[config.mk]
export PLATFORM = ihp-sg13g2
export DESIGN_NAME = syscall_unit
export DESIGN_NICKNAME = d
export VERILOG_FILES = /design/src/rtl/syscall_pkg.sv /design/src/rtl/syscall_fifo.sv /design/src/rtl/syscall_unit.sv
export SDC_FILE = /design/constraint.sdc
export NUM_CORES = 1
export LEC_CHECK = 0
export BUFFER_PORTS_ARGS = -buffer_cell sg13g2_buf_2
export CORE_MARGIN = 25
export CORE_UTILIZATION = 50
export CTS_BUF_LIST = sg13g2_buf_8 sg13g2_buf_16
export DETAILED_ROUTE_END_ITERATION = 10
export GPL_TIMING_DRIVEN = 0
export PLACE_DENSITY = 0.84
export SETUP_SLACK_MARGIN = 0.2
export SLEW_MARGIN = 20
export SYNTH_ARGS = -nofsm -noshare
export SYNTH_HDL_FRONTEND = slang
export SYNTH_SLANG_ARGS = --single-unit
[constraint.sdc]
create_clock -name clk -period 3.9 [get_ports clk]
set_input_delay 0.39 -clock clk [delete_from_list [all_inputs] [get_ports clk]]
set_output_delay 0.39 -clock clk [all_outputs]
set_load 0.005 [all_outputs]
[src/rtl/syscall_pkg.sv]
// ----------------------------------------------------------------------------
// syscall_pkg : shared syscall codes, print-entry kinds and FSM states
// Revision    : 1.0
// ----------------------------------------------------------------------------
`default_nettype none

package syscall_pkg;

  localparam int SYS_PRINT_INT  = 1;
  localparam int SYS_EXIT       = 10;
  localparam int SYS_PRINT_CHAR = 11;
  localparam int SYS_EXIT2      = 17;

  localparam logic KIND_INT  = 1'b0;
  localparam logic KIND_CHAR = 1'b1;

  typedef enum logic [1:0] {
    RUN    = 2'd0,
    DRAIN  = 2'd1,
    HALTED = 2'd2
  } state_t;

endpackage

`default_nettype wire

[src/rtl/syscall_fifo.sv]
// ----------------------------------------------------------------------------
// syscall_fifo : print buffer with registered occupancy and valid/ready read side
// Revision     : 1.0
// ----------------------------------------------------------------------------
`default_nettype none

module syscall_fifo #(
  parameter int WIDTH = 33,
  parameter int DEPTH = 4
) (
  input  logic                           clk,
  input  logic                           rst,
  input  logic                           i_push,
  input  logic [WIDTH-1:0]               i_push_data,
  input  logic                           i_pop,
  output logic [WIDTH-1:0]               o_rd_data,
  output logic [$clog2(DEPTH+1)-1:0]     o_count,
  output logic                           o_full,
  output logic                           o_empty
);

  import syscall_pkg::*;

  localparam int AW = $clog2(DEPTH);
  localparam int CW = $clog2(DEPTH+1);

  logic [WIDTH-1:0] r_mem [DEPTH];
  logic [AW-1:0]    r_wr_ptr;
  logic [AW-1:0]    r_rd_ptr;
  logic [CW-1:0]    r_count;

  logic w_push;
  logic w_pop;

  // Guards use the registered occupancy only, so a pop never frees room for a same-cycle push when full.
  assign w_push = i_push & ~o_full;
  assign w_pop  = i_pop & ~o_empty;

  assign o_count = r_count;
  assign o_full  = (r_count == CW'(DEPTH));
  assign o_empty = (r_count == '0);

  // Read data is forced to zero when empty so outputs are clean after reset.
  assign o_rd_data = o_empty ? '0 : r_mem[r_rd_ptr];

  always_ff @(posedge clk) begin
    if (w_push) begin
      r_mem[r_wr_ptr] <= i_push_data;
    end
  end

  always_ff @(posedge clk or posedge rst) begin
    if (rst) begin
      r_wr_ptr <= '0;
      r_rd_ptr <= '0;
      r_count  <= '0;
    end else begin
      if (w_push) begin
        r_wr_ptr <= r_wr_ptr + AW'(1);
      end
      if (w_pop) begin
        r_rd_ptr <= r_rd_ptr + AW'(1);
      end
      case ({w_push, w_pop})
        2'b10:   r_count <= r_count + CW'(1);
        2'b01:   r_count <= r_count - CW'(1);
        default: r_count <= r_count;
      endcase
    end
  end

endmodule

`default_nettype wire

[src/rtl/syscall_unit.sv]
// ----------------------------------------------------------------------------
// syscall_unit : clocked MIPS syscall handler with buffered console output
// Revision     : 1.0
// ----------------------------------------------------------------------------
`default_nettype none

module syscall_unit #(
  parameter int XLEN  = 32,
  parameter int DEPTH = 4,
  parameter int CNT_W = 32
) (
  input  logic             clk,
  input  logic             rst,
  input  logic             syscall_valid,
  input  logic             instr_retire,
  input  logic [XLEN-1:0]  v0,
  input  logic [XLEN-1:0]  a0,
  output logic             stall,
  output logic             out_valid,
  input  logic             out_ready,
  output logic             out_kind,
  output logic [XLEN-1:0]  out_data,
  output logic             halt,
  output logic [7:0]       exit_code,
  output logic             illegal,
  output logic [CNT_W-1:0] cycle_count,
  output logic [CNT_W-1:0] instr_count
);

  import syscall_pkg::*;

  localparam int CW = $clog2(DEPTH+1);

  state_t           r_state;
  logic [7:0]       r_exit_code;
  logic             r_illegal;
  logic [CNT_W-1:0] r_cycle_count;
  logic [CNT_W-1:0] r_instr_count;

  logic             w_is_pint;
  logic             w_is_pchar;
  logic             w_is_exit;
  logic             w_is_exit2;
  logic             w_is_print;
  logic             w_is_any_exit;
  logic             w_in_run;
  logic             w_push;
  logic             w_pop;
  logic [XLEN:0]    w_push_data;
  logic [XLEN:0]    w_rd_data;
  logic [CW-1:0]    w_count;
  logic             w_full;
  logic             w_empty;

  // Codes are compared over the full register width; any upper bit set makes the code unknown.
  assign w_is_pint     = (v0 == XLEN'(SYS_PRINT_INT));
  assign w_is_pchar    = (v0 == XLEN'(SYS_PRINT_CHAR));
  assign w_is_exit     = (v0 == XLEN'(SYS_EXIT));
  assign w_is_exit2    = (v0 == XLEN'(SYS_EXIT2));
  assign w_is_print    = w_is_pint | w_is_pchar;
  assign w_is_any_exit = w_is_exit | w_is_exit2;
  assign w_in_run      = (r_state == RUN);

  assign w_push      = w_in_run & syscall_valid & w_is_print & ~w_full;
  assign w_push_data = w_is_pchar ? {KIND_CHAR, {(XLEN-8){1'b0}}, a0[7:0]}
                                  : {KIND_INT, a0};
  assign w_pop       = out_valid & out_ready;

  syscall_fifo #(
    .WIDTH (XLEN + 1),
    .DEPTH (DEPTH)
  ) u_fifo (
    .clk         (clk),
    .rst         (rst),
    .i_push      (w_push),
    .i_push_data (w_push_data),
    .i_pop       (w_pop),
    .o_rd_data   (w_rd_data),
    .o_count     (w_count),
    .o_full      (w_full),
    .o_empty     (w_empty)
  );

  assign out_valid   = ~w_empty;
  assign out_kind    = w_rd_data[XLEN];
  assign out_data    = w_rd_data[XLEN-1:0];
  assign halt        = (r_state == HALTED);
  assign exit_code   = r_exit_code;
  assign illegal     = r_illegal;
  assign cycle_count = r_cycle_count;
  assign instr_count = r_instr_count;

  // An exit stalls in the cycle it is seen so the CPU never commits past it.
  assign stall = ~w_in_run
               | (syscall_valid & (w_is_any_exit | (w_is_print & w_full)));

  always_ff @(posedge clk or posedge rst) begin
    if (rst) begin
      r_state       <= RUN;
      r_exit_code   <= 8'd0;
      r_illegal     <= 1'b0;
      r_cycle_count <= '0;
      r_instr_count <= '0;
    end else begin
      case (r_state)
        RUN: begin
          if (syscall_valid) begin
            if (w_is_any_exit) begin
              r_exit_code <= w_is_exit2 ? a0[7:0] : 8'd0;
              r_state     <= DRAIN;
            end else if (!w_is_print) begin
              r_illegal <= 1'b1;
            end
          end
        end
        DRAIN: begin
          if (w_count == '0) begin
            r_state <= HALTED;
          end
        end
        default: r_state <= HALTED;
      endcase

      if ((r_state != HALTED) && (r_cycle_count != '1)) begin
        r_cycle_count <= r_cycle_count + CNT_W'(1);
      end
      if (w_in_run && instr_retire && (r_instr_count != '1)) begin
        r_instr_count <= r_instr_count + CNT_W'(1);
      end
    end
  end

endmodule

`default_nettype wire

# Word level (Yosys, flattened, before mapping)
# Memory sizes are Yosys's and may differ from the RTL's.
# Cells that the tools add are included.
[totals]
register_bits = 82
mem_count = 1
ram_bits = 132
elab_cells = 66
output_inout_bits = 109
input_bits = 69
[op_classes]
addsub = 6
n_eq_ne = 15
bitwise = 17
reduce_logical = 9
mux = 10
[memory_table]
columns = ["name", "words", "word_bits", "rd", "rd_clocked_by_memory_dff", "wr", "line_no", "rtl"]
rows = [
  ["u_fifo.r_mem", 4, 33, 1, 0, 1, "syscall_fifo.sv:27", "logic [WIDTH-1:0] r_mem [DEPTH];"],
]
[ops]
columns = ["cell", "count"]
rows = [
  ["2-to-1 mux 33 bit", 2],
  ["adder 32 x 1 -> 32 bit, second input constant", 2],
  ["== test 32 x 4 -> 1 bit, second input constant", 2],
  ["!= test 32 bit, second input constant", 2],
  ["== test 32 x 1 -> 1 bit, second input constant", 1],
  ["== test 32 x 5 -> 1 bit, second input constant", 1],
  ["AND 1 bit", 8],
  ["2-to-1 mux 8 bit", 1],
  ["2-to-1 mux 2 bit", 3],
  ["!= test 2 bit, second input constant", 3],
  ["one-hot mux 3 bit (2 select lines)", 1],
  ["AND reduction 3 bit", 2],
  ["NOT 1 bit", 5],
  ["adder 2 x 1 -> 2 bit, second input constant", 2],
  ["== test 2 x 1 -> 1 bit, second input constant", 2],
  ["== test 2 bit, second input constant", 2],
  ["bitwise OR 1 bit", 4],
  ["one-hot mux 2 bit (2 select lines)", 1],
  ["AND reduction 4 bit", 1],
  ["adder 3 x 1 -> 3 bit, second input constant", 1],
  ["== test 3 bit, second input constant", 1],
  ["logical AND 1 bit", 3],
  ["zero test 3 bit", 1],
  ["subtractor 3 x 1 -> 3 bit, second input constant", 1],
  ["other kinds (4)", 5],
]

# Depth between registers and ports, before layout
# Gate-level depths: netlist (run 1).
[logic_depth]
ltp_word = 7
depth_mapped = 8
ltp_nobuf = 5

# Cells and area by module
# A second synthesis (run 1) with hierarchy kept.
[hier_totals]
hier_cells = 799
hier_area_um2 = 18819.0
[by_module_without_submodules]
columns = ["module", "instances", "area_each_um2", "seq_area_each_um2", "cells_per_inst"]
rows = [
  ["syscall_fifo", 1, 12051.2, 6809.4, 410],
  ["syscall_unit", 1, 6767.7, 3674.2, 389],
]

# Worst setup path before layout (run 1)
# OpenSTA, ideal clock, no wires.
[synth_path]
path_kind = "input to register"
startpoint = "input v0[9]"
endpoint = "memory u_fifo.r_mem[0][10]"
arrival_ps = 1397
path_stages = 7
t_required_ps = 3778
path_slack_ps = 2381
n_path_buf = 2
setup_time_ps = 122
cell_sequence = "nor4_1 -> and4_1 -> nand2_2 -> nor4_2 -> buf_8 -> buf_16 -> mux2_1"
[synth_via]
elab_chain_len = 7
word_cells_on_any_way = 9
cone_classes = "eq/ne: 2; mux: 3; bitwise: 4"
[synth_rtl]
columns = ["element", "line_no", "rtl"]
rows = [
  ["start, declared", "syscall_unit.sv:16", "input logic [XLEN-1:0] v0,"],
  ["== test 32 x 1 -> 1 bit or == test 32 x 4 -> 1 bit (tied branches)", "syscall_unit.sv:56, syscall_unit.sv:57", ""],
  ["bitwise OR 1 bit", "syscall_unit.sv:60", "assign w_is_print = w_is_pint | w_is_pchar;"],
  ["AND 1 bit (2 in series)", "syscall_unit.sv:64", "assign w_push = w_in_run & syscall_valid & w_is_print & ~w_full;"],
  ["AND 1 bit", "syscall_fifo.sv:36", "assign w_push = i_push & ~o_full;"],
  ["2-to-1 mux 1 bit", "syscall_fifo.sv:47", "if (w_push) begin"],
  ["2-to-1 mux 1 bit (implied by the code)", "syscall_fifo.sv:48", "r_mem[r_wr_ptr] <= i_push_data;"],
  ["end, declared", "syscall_fifo.sv:27", ""],
]
# Parallel ways exist; a longest one is shown, timed or not.

# Worst setup path in the final report (run 1)
[layout_path]
startpoint = "register u_fifo.r_rd_ptr[0]"
endpoint = "output out_data[23]"
[layout_via]
elab_chain_len = 2
[layout_rtl]
columns = ["element", "line_no", "rtl"]
rows = [
  ["start, declared", "syscall_fifo.sv:29", "logic [AW-1:0] r_rd_ptr;"],
  ["start signal, assigned", "syscall_fifo.sv:62", "r_rd_ptr <= r_rd_ptr + AW'(1);"],
  ["memory (4 x 33 bit)", "--", ""],
  ["2-to-1 mux 33 bit", "syscall_fifo.sv:44", "assign o_rd_data = o_empty ? '0 : r_mem[r_rd_ptr];"],
  ["end, declared", "syscall_unit.sv:22", "output logic [XLEN-1:0] out_data,"],
]
# No other way between the ends.

==> summary.txt, run 1 <==
Clocking
  – Clock Sinks: 214
  – H-tree depth: 2
  – CTS root buf: buf_8
  – Cts hold-fix bufs: 0
  – CTS tree: done
  – Clock Latency Late Sink: 300 ps
  – CTS max path bufs: 3
  – CTS buffer count: 32
  – Post_cts resized: 0
  – Worst-path clk slew: 30 ps
  – Total setup buffers inserted after CTS: 0

Finish
  – Commonest cells after routing, fill and taps aside: 214 x dfrbpq_1, 183 x buf_2, 134 x mux2_1, 132 x tiehi, 67 x buf_1
  – Final Core Density: 62.1%
  – Layout cell share with drive strength beyond 1: 22.5%
  – Layout area overhead: 22.5%
  – # diodes: 0
  – Fin nets: 1267
  – Commonest non-fill, non-tap cell in the layout: dfrbpq_1

STA
  – Final period util: 55.7%
  – Fin Clk Skew: 11.0 ps
  – # setup viols final: 0
  – Final Slew Violations: 0
  – Tmin final: 2170 ps
  – Relative slew slack: 81.2%
  – Slew of the pin with the lowest slew margin: 473 ps
  – Setup_tns: 0 ps
  – Worst hold margin: 285 ps
  – Final hold vios: 0
  – RSZ-0062 raised after global routing: false
  – Max-fanout violation count: 0
  – Fmax: 460 MHz

Floorplanning
  – Core area: 37500 µm²
  – I/O pin cnt: 178
  – Full die area: 60000 µm²
  – Die Ht: 245 µm
  – Initial core utilization: 50.7%
  – Row cnt: 51
  – Die width: 245 µm
  – Well Taps: 0

Global routing
  – Vias in the first global route: 7509
  – Remaining global-route overflow: 0
  – Pin count of the biggest net entering global routing: 9
  – Total track usage: 8.00%
  – Initial antenna violation count: 0
  – First-pass GRT wire length: 56600 µm

Setup path
  – Crit path max fanout: 8
  – CP startpoint kind: register
  – Crit Path Category: reg2out
  – Reg2Reg Setup Slack: 2150 ps
  – Req. time, crit path: 3510 ps
  – Worst Path Arrival: 1780 ps
  – CP Capture Type: output pin
  – Critical-path top delay cell: buf_1
  – Reg2reg start: u_fifo.o_count[0]
  – Crit path cell chain: buf_2 -> buf_2 -> buf_1 -> mux4_1 -> nor2b_1 -> buf_2
  – Crit path buf inv count: 4
  – Worst r2r dst: u_fifo.r_mem[2][5]
  – Family with the most delay on the worst path: buffers and inverters
  – Most common cell on crit path: buf_2
  – FF-to-FF path depth: 9
  – Max incr delay on CP: 400 ps

Logic synthesis
  – Count of state elements after synthesis: 214
  – Cell taking the most area after synthesis: dfrbpq_1
  – Top post-synthesis cells by area: dfrbpq_1 55%, mux2_1 13%, mux4_1 6.6%, xnor2_1 3.7%, nor2b_1 2.1%
  – Synth Cell Area: 19000 µm²
  – Synth warnings: 1
  – Seq/Total Area, Yosys: 55.2%
  – Distinct cells, synth: 35
  – Avg Cell Area, Syn: 23.5 µm²
  – Synth Instances: 810
  – Yosys top cell area share: 55.2%

Power
  – Pwr Total: 0.00478 W
  – Leak: 1050 nW
  – Pwr dens: 205 nW/µm²
  – Max IR drop VDD: 4.40 mV

Routing
  – Routed WL per cell: 31.0 µm
  – DRT Pass-1 Iters: 4
  – Residual DRC: 0
  – Drt total wl: 37200 µm
  – DR vias/cell: 5.93
  – Vias: 7106
  – Initial DRC count: 394
  – DRT antenna net count: 0

Run status
  – Status: complete, no violations

Place
  – HPWL Detailed: 29300 µm
  – Port Buffer Count: 176
  – Routability cong.: 0.533

Hold path
  – Hold_sp: a0[4]
  – Hold path endpoint: exit_code[4]
  – Hold path depth: 3
  – Min-Delay Path Class: in2reg

Run
  – Max-cap check violation count: 0
-- power by group --
| part | switching (W) | total (W) | internal (W) |
|---|---|---|---|
| Clock | 0.000621 | 0.00175 | 0.00113 |
| Sequential | 0 | 0.00295 | 0.00295 |
| Combinational | 0.0000499 | 0.0000789 | 0.0000289 |
-- worst min-delay path: cells and delay by family --
family | cells | cell delay [ps]
buffers and inverters | 1 | 80
AOI/OAI and AO/OA | 1 | 40
and+or+nand+nor | 1 | 40
-- cells by family after synthesis --
group	share of synthesized area [%]
AOI/OAI and AO/OA	1.19
xor gates and xnor gates	4.81
buffers and inverters	5.12
DFF	55.2
muxes	19.4
other	0.0382
and+or+nand+nor	14.3
-- area by class of cell --
class,instances,area [µm²]
Multi-Input combinational cell,517,7540
Fill cell,1816,14200
Clock inverter,1,7.26
Sequential cell,214,10500
Clock buffer,33,1390
Tie cell,132,958
Timing Repair Buffer,223,1940
Inverter,27,147
Buffer,51,826
-- worst max-delay path by stage --
stage	start	end	slack, ps	cells past startpoint
2_1_floorplan	rst	cycle_count[0]	1880	1
3_3_place_gp	rst	exit_code[2]	1320	2
3_5_place_dp	v0[10]	u_fifo.r_mem[1][21]	1510	10
4_1_cts	u_fifo.r_rd_ptr[0]	out_data[23]	1690	6
5_1_grt	u_fifo.r_rd_ptr[0]	out_data[23]	1610	6
6_report	u_fifo.r_rd_ptr[0]	out_data[23]	1730	6
-- flip-flops by register name, indices dropped and copies added, names as in the netlist --
signal / cells
cycle_count: 32
exit_code: 8
illegal: 1
instr_count: 32
r_state: 2
u_fifo.o_count: 3
u_fifo.r_mem: 132
u_fifo.r_rd_ptr: 2
u_fifo.r_wr_ptr: 2
-- stage by stage --
stage / setup WS, ps / cells / area (µm²)
global placement: 1320 / 1117 / 21500
detailed placement: 1510 / 1164 / 21900
global route: 1610 / 1198 / 23300
CTS: 1690 / 1198 / 23300
floorplan: 1880 / 941 / 20000
finish: 1730 / 1198 / 23300
-- cell usage after synthesis --
master    instances
xor2_1           14
nor2b_2          16
nor2b_1          43
nor3_2            3
buf_8            16
nand2b_1          8
a21oi_1           3
nor2_2            1
nor4_1           17
nor3_1           18
a21o_1            3
or2_1             4
nand3_1          33
buf_16            4
mux2_1          134
xnor2_1          49
nor4_2            8
buf_2             7
and3_1           10
or4_1             2
and2_1           13
nand2_2           1
a221oi_1          3
o21ai_1          13
and4_1           11
dfrbpq_1        214
nand3b_1          3
tiehi             1
nand2_1          34
buf_4             4
nand4_1          29
nor2_1           11
inv_1            27
buf_1            20
mux4_1           33
-- metal layers --
layer	track usage [%]	routed length [µm]
Metal5	0	4
Metal4	0	944
Metal3	12.5	16000
Metal2	20.3	20300
Note: power is estimated with default switching activity, not from simulation.
==> run 2, diff against run 1 <==
--- a/config.mk
+++ b/config.mk
@@ -5,13 +5,14 @@
 export SDC_FILE = /design/constraint.sdc
 export NUM_CORES = 1
 export LEC_CHECK = 0
+export ABC_AREA = 1
 export BUFFER_PORTS_ARGS = -buffer_cell sg13g2_buf_2
 export CORE_MARGIN = 25
 export CORE_UTILIZATION = 50
 export CTS_BUF_LIST = sg13g2_buf_8 sg13g2_buf_16
 export DETAILED_ROUTE_END_ITERATION = 10
 export GPL_TIMING_DRIVEN = 0
-export PLACE_DENSITY = 0.84
+export PLACE_DENSITY = 0.87
 export SETUP_SLACK_MARGIN = 0.2
 export SLEW_MARGIN = 20
 export SYNTH_ARGS = -nofsm -noshare
==> constraint.sdc (replaced) <==
create_clock -name clk -period 1.9 [get_ports clk]
set_input_delay 0.19 -clock clk [delete_from_list [all_inputs] [get_ports clk]]
set_output_delay 0.19 -clock clk [all_outputs]
set_load 0.005 [all_outputs]
==> run 2 against run 1 <==
The run now ends with negative setup slack unresolved; combinational power rose to 36 times the previous value; sequential share of layout area shrank 8.4 points; register-to-register slack worse by 3600 ps; die area is 0.74% higher; power rose to 2.7 times the previous value; non-clock buffer count increased by 275; sequential cell count did not move.
==> summary.txt, run 2 <==
Floorplanning
  – Row cnt: 51
  – I/O pin cnt: 178
  – Die width: 246 µm
  – Die Ht: 246 µm
  – Well Taps: 0
  – Initial core utilization: 50.9%
  – Core area: 37700 µm²
  – Full die area: 60400 µm²

Power
  – Pwr Total: 0.0129 W
  – Clk pwr share: 29.1%
  – Int Pwr: 0.00969 W
  – Sw Pwr: 0.00324 W
  – Pwr dens: 451 nW/µm²
  – Reg power frac: 48.7%
  – Leak: 880 nW
  – Switching share of total power: 25.1%
  – Max IR drop VDD: 30.6 mV
  – Combinational Power Share: 22.2%

Setup path
  – Max incr delay on CP: 230 ps
  – Crit path max fanout: 2
  – Critical-path top delay cell: nand4_1
  – Most common cell on crit path: buf_1
  – CP Capture Type: register
  – Crit Path Category: reg2reg
  – Req. time, crit path: 2030 ps
  – FF-to-FF path depth: 35
  – Worst Path Arrival: 3530 ps
  – CP startpoint kind: register

Finish
  – Fin nets: 1911
  – Layout cell share with drive strength beyond 1: 28.5%
  – Commonest non-fill, non-tap cell in the layout: o21ai_1
  – Reg area: 10500 µm²
  – # diodes: 0
  – Max FFs per register: 132
  – Layout area overhead: 49.6%
  – Commonest cells after routing, fill and taps aside: 231 x o21ai_1, 222 x buf_2, 209 x buf_1, 208 x dfrbpq_1, 160 x nand2_1
  – Multi-input gate area: 7860 µm²
  – Fill cells: 1268
  – Largest Register: u_fifo.r_mem
  – Final std cells w/o fill: 1842
  – Final Core Density: 76.2%

Routing
  – Residual DRC: 0
  – Routed WL per cell: 38.2 µm
  – Initial DRC count: 1794
  – Drt total wl: 70500 µm
  – DR vias/cell: 6.97
  – DRT antenna net count: 0
  – DRT Pass-1 Iters: 5
  – Vias: 12834

Global routing
  – Initial antenna violation count: 0
  – Vias in the first global route: 10979
  – Pin count of the biggest net entering global routing: 9
  – Metal3 usage: 15.9%
  – GRT busiest layer: Metal2
  – First-pass GRT wire length: 86400 µm
  – GR Util Metal2: 33.3%
  – Remaining global-route overflow: 0
  – GR Util Metal4: 2.30%
  – Total track usage: 12.3%

Clocking
  – Clock Latency Late Sink: 310 ps
  – H-tree depth: 2
  – CTS tree: done
  – Clock Sinks: 214
  – Worst-path clk slew: 30 ps
  – CTS root buf: buf_8
  – CTS max path bufs: 3
  – CTS buffer count: 32

Logic synthesis
  – Top FF cell, synth: dfrbpq_1
  – Cell taking the most area after synthesis: dfrbpq_1
  – Seq/Total Area, Yosys: 54.7%
  – Synth Cell Area: 19200 µm²
  – Avg Cell Area, Syn: 15.9 µm²
  – Synth warnings: 1
  – Top post-synthesis cells by area: dfrbpq_1 55%, o21ai_1 11%, nand2_1 8.4%, xnor2_1 3.6%, nand2b_1 3.4%
  – Count of state elements after synthesis: 214
  – Post-synth top cells: 231 x o21ai_1, 223 x nand2_1, 214 x dfrbpq_1
  – Yosys top cell area share: 54.7%
  – Synth Instances: 1203
  – Distinct cells, synth: 25
  – Most instantiated library cell after synthesis: o21ai_1

Place
  – Routability cong.: 0.518
  – HPWL Detailed: 35300 µm
  – Port Buffer Count: 177
  – Dpl cells: 1590

STA
  – Max-fanout violation count: 0
  – Final hold vios: 0
  – Relative slew slack: 88.0%
  – Fin Clk Skew: 9.60 ps
  – Fmax: 294 MHz
  – Final Slew Violations: 0
  – # setup viols final: 197
  – Setup ws final: -1500 ps
  – Setup_tns: -89380 ps
  – RSZ-0062 raised after global routing: true
  – Slew of the pin with the lowest slew margin: 300 ps
  – Tmin final: 3400 ps
  – Final period util: 179%

Run status
  – Failing checks: negative setup slack
  – Status: complete, but fails checks

Hold path
  – Min-Delay Path Class: in2reg
  – Hold path depth: 3

Run
  – Max-cap check violation count: 0
run 2: power by group through the flow:
stage               sequential [W]  combinational [W]  clock, W
global placement           0.00634            0.00202         0
CTS                        0.00628            0.00243   0.00364
global route               0.00631            0.00306   0.00385
floorplan                  0.00633            0.00115         0
detailed placement         0.00634            0.00223         0
finish                     0.00630            0.00287   0.00376
run 2: logic make-up after synthesis:
group / count (synthesis) / share of synthesized area, %
AOI/OAI and AO/OA: 304 / 14.4
DFF: 214 / 54.7
buffers and inverters: 171 / 6.73
and+or+nand+nor: 457 / 19.9
xor gates and xnor gates: 56 / 4.24
other: 1 / 0.0378
run 2: worst max-delay path: cells and delay by family, from the launching register on:
kind,cells,cell delay [ps]
AND/OR/NAND/NOR,4,590
flip-flops,1,190
buffers and inverters,29,2080
AO/OA/AOI/OAI,2,340
run 2: per-layer routing:
| metal | wire, µm | share of wire, % | vias to the layer above |
|---|---|---|---|
| Metal1 | - | - | 5260 |
| Metal2 | 32900 | 47 | 6127 |
| Metal3 | 25400 | 36 | 1388 |
| Metal4 | 11900 | 17 | 59 |
| Metal5 | 292 | 0.41 | - |
run 2: path summary, 6_finish.rpt:
path                                      from                   to  slack, ps
setup / recovery                cycle_count[1]       cycle_count[9]      -1500
hold / removal                          a0[29]  u_fifo.r_mem[3][29]         80
setup reg to reg                cycle_count[1]       cycle_count[9]      -1500
hold reg to reg            u_fifo.r_mem[2][14]  u_fifo.r_mem[2][14]        290
max in group asynchronous                  rst      cycle_count[16]        700
min in group asynchronous                  rst   u_fifo.r_rd_ptr[1]        320
run 2: what timing repair did:
action                     4_1_cts  5_1_grt
setup buffers                  181       37
resized for setup              243      166
setup endpoints to repair      223      235
pin swaps                      121       47
hold buffers                     0        0
run 2: final cells by class:
type                            count  share of cell area, %
Buffer                             75                   5.32
Sequential cell                   214                   36.6
Tie cell                          132                   3.34
Timing Repair Buffer              474                   20.6
Clock buffer                       33                   4.84
Multi-Input combinational cell    817                   27.4
Clock inverter                      1                 0.0253
Inverter                           96                   1.88
run 2: metrics by stage:
step | hold slack [ps] | area (µm²) | setup slack (ps)
2_1_floorplan | 266 | 20400 | -618
3_3_place_gp | 274 | 22000 | -1050
3_5_place_dp | 278 | 22600 | -1510
4_1_cts | 67.1 | 27000 | -810
5_1_grt | 74.4 | 28700 | -1640
6_report | 83.0 | 28700 | -1500
==> run 3, diff against run 2 <==
--- a/config.mk
+++ b/config.mk
@@ -6,6 +6,7 @@
 export NUM_CORES = 1
 export LEC_CHECK = 0
 export ABC_AREA = 1
+export ABC_CLOCK_PERIOD_IN_PS = 1900
 export BUFFER_PORTS_ARGS = -buffer_cell sg13g2_buf_2
 export CORE_MARGIN = 25
 export CORE_UTILIZATION = 50
@@ -13,6 +14,7 @@
 export DETAILED_ROUTE_END_ITERATION = 10
 export GPL_TIMING_DRIVEN = 0
 export PLACE_DENSITY = 0.87
+export REMOVE_ABC_BUFFERS = 1
 export SETUP_SLACK_MARGIN = 0.2
 export SLEW_MARGIN = 20
 export SYNTH_ARGS = -nofsm -noshare
==> run 3 against run 2 <==
The run still ends with negative setup slack unresolved; clock-buffer cell count unchanged; die area stayed put; largest power group unchanged; wire length down 14%; final cell count increased by 2.0%; register-to-register slack better by 60 ps.
==> summary.txt, run 3 (synthesis results as in run 2) <==
Run status
  – Status: complete, but fails checks
  – Failing checks: negative setup slack

Floorplanning
  – Core area: 37700 µm²
  – Die Ht: 246 µm
  – Well Taps: 0
  – Die width: 246 µm
  – Full die area: 60400 µm²
  – Initial core utilization: 50.9%
  – Row cnt: 51
  – I/O pin cnt: 178

Hold path
  – Min-Delay Path Class: in2reg

Finish
  – Multi-input gate area: 7910 µm²
  – Commonest non-fill, non-tap cell in the layout: buf_2
  – Final std cells w/o fill: 1879
  – Final Core Density: 77.9%
  – Reg area: 10500 µm²
  – Fill cells: 1347
  – # diodes: 0
  – Largest Register: u_fifo.r_mem
  – Fin nets: 1948
  – Layout cell share with drive strength beyond 1: 30.7%
  – Max FFs per register: 132
  – Finished Cell Area: 29300 µm²
  – Layout area overhead: 52.9%
  – Commonest cells after routing, fill and taps aside: 245 x buf_2, 231 x o21ai_1, 208 x dfrbpq_1, 208 x buf_1, 158 x nand2_1

Global routing
  – Remaining global-route overflow: 0
  – Vias in the first global route: 10619
  – Total track usage: 11.2%
  – Pin count of the biggest net entering global routing: 9
  – Initial antenna violation count: 0
  – First-pass GRT wire length: 79400 µm

Clocking
  – CTS root buf: buf_8
  – H-tree depth: 2
  – CTS tree: done
  – CTS max path bufs: 3
  – Clock Latency Late Sink: 310 ps
  – CTS buffer count: 32
  – Clock Sinks: 214
  – Worst-path clk slew: 30 ps

STA
  – Slew of the pin with the lowest slew margin: 339 ps
  – Tmin final: 3340 ps
  – Final Slew Violations: 0
  – RSZ-0062 raised after global routing: true
  – Max-fanout violation count: 0
  – Fin Clk Skew: 16.5 ps
  – Final hold vios: 0
  – Fmax: 299 MHz
  – Relative slew slack: 86.5%
  – Worst hold margin: 93.5 ps
  – # setup viols final: 210
  – Setup ws final: -1440 ps
  – Final period util: 176%

Setup path
  – CP Capture Type: register
  – Critical-path top delay cell: dfrbpq_1
  – Max incr delay on CP: 240 ps
  – Family with the most delay on the worst path: buffers and inverters
  – CP startpoint kind: register
  – Worst Path Arrival: 3490 ps
  – Req. time, crit path: 2050 ps
  – Crit path max fanout: 3
  – Most common cell on crit path: buf_1
  – Crit path buf inv count: 35
  – Crit Path Category: reg2reg

Routing
  – Routed WL per cell: 32.1 µm
  – DR vias/cell: 6.26
  – DRT antenna net count: 0
  – Vias: 11761
  – Residual DRC: 0
  – Initial DRC count: 1393
  – DRT Pass-1 Iters: 5
  – Drt total wl: 60300 µm

Place
  – Area post-placement: 21800 µm²
  – Routability cong.: 0.482
  – Dpl cells: 1554
  – HPWL Detailed: 33100 µm
  – Port Buffer Count: 177

Power
  – Leak: 827 nW
  – Max IR drop VDD: 8.08 mV
  – Pwr dens: 429 nW/µm²

Run
  – Max-cap check violation count: 0
==> run 3: cell types whose count changed in the layout (fill, tap and decap cells not counted), sizes merged <==
cell  change
buf      +37
==> run 3: power by group <==
group	internal (W)	total (W)	switching [W]
logic	0.00107	0.00259	0.00153
registers	0.00623	0.00631	0.0000782
clock network	0.00232	0.00369	0.00136
==> run 3: worst reg2reg max path: cells and delay by family, from the launching register on <==
family	cells	stage delay, ps
xor gates and xnor gates	1	90
buffers and inverters	35	2420
AOI/OAI and AO/OA	1	140
DFF	1	240
and+or+nand+nor	2	290
==> run 3: through the flow <==
| step | worst slack, ps | setup TNS (ps) | power, W |
|---|---|---|---|
| 2_1_floorplan | -1380 | -242170 | 0.00745 |
| 3_3_place_gp | -3360 | -620220 | 0.00840 |
| 3_5_place_dp | -1790 | -175550 | 0.00845 |
| 4_1_cts | -936 | -36630 | 0.0122 |
| 5_1_grt | -1640 | -123000 | 0.0130 |
| 6_report | -1440 | -99020 | 0.0126 |
==> run 3: repair_timing <==
item,CTS,global route
gates resized for setup,323,229
hold buffers,0,0
setup buffers,225,66
endpoints found under the setup margin,233,242
pin swaps,91,67
==> run 3: cell type report <==
type / instances / share of cell area [%]
multi-input combinational: 817 / 27.0
tie: 132 / 3.27
clock inverter: 1 / 0.0247
sequential: 214 / 35.8
timing repair buffer: 586 / 27.4
inverter: 96 / 1.86
clock buffer: 33 / 4.73
==> run 3: layer usage <==
| metal | vias to the layer above | routed length [µm] | global-route usage [%] |
|---|---|---|---|
| Metal4 | 20 | 8480 | 2.71 |
| Metal5 | - | 59 | 0 |
| Metal3 | 867 | 20300 | 13.6 |
| Metal2 | 5532 | 31400 | 30.6 |
| Metal1 | 5342 | - | - |
==> run 3: worst paths after layout <==
kind / end / slack (ps) / start / cells after the start
min in group asynchronous: cycle_count[18] / 320 / rst / 3
min: u_fifo.r_mem[2][11] / 90 / a0[11] / 3
max reg2reg: cycle_count[8] / -1440 / cycle_count[3] / 39
max: cycle_count[8] / -1440 / cycle_count[3] / 39
min reg2reg: u_fifo.r_mem[2][30] / 280 / u_fifo.r_mem[2][30] / 2
max in group asynchronous: exit_code[2] / 610 / rst / 6
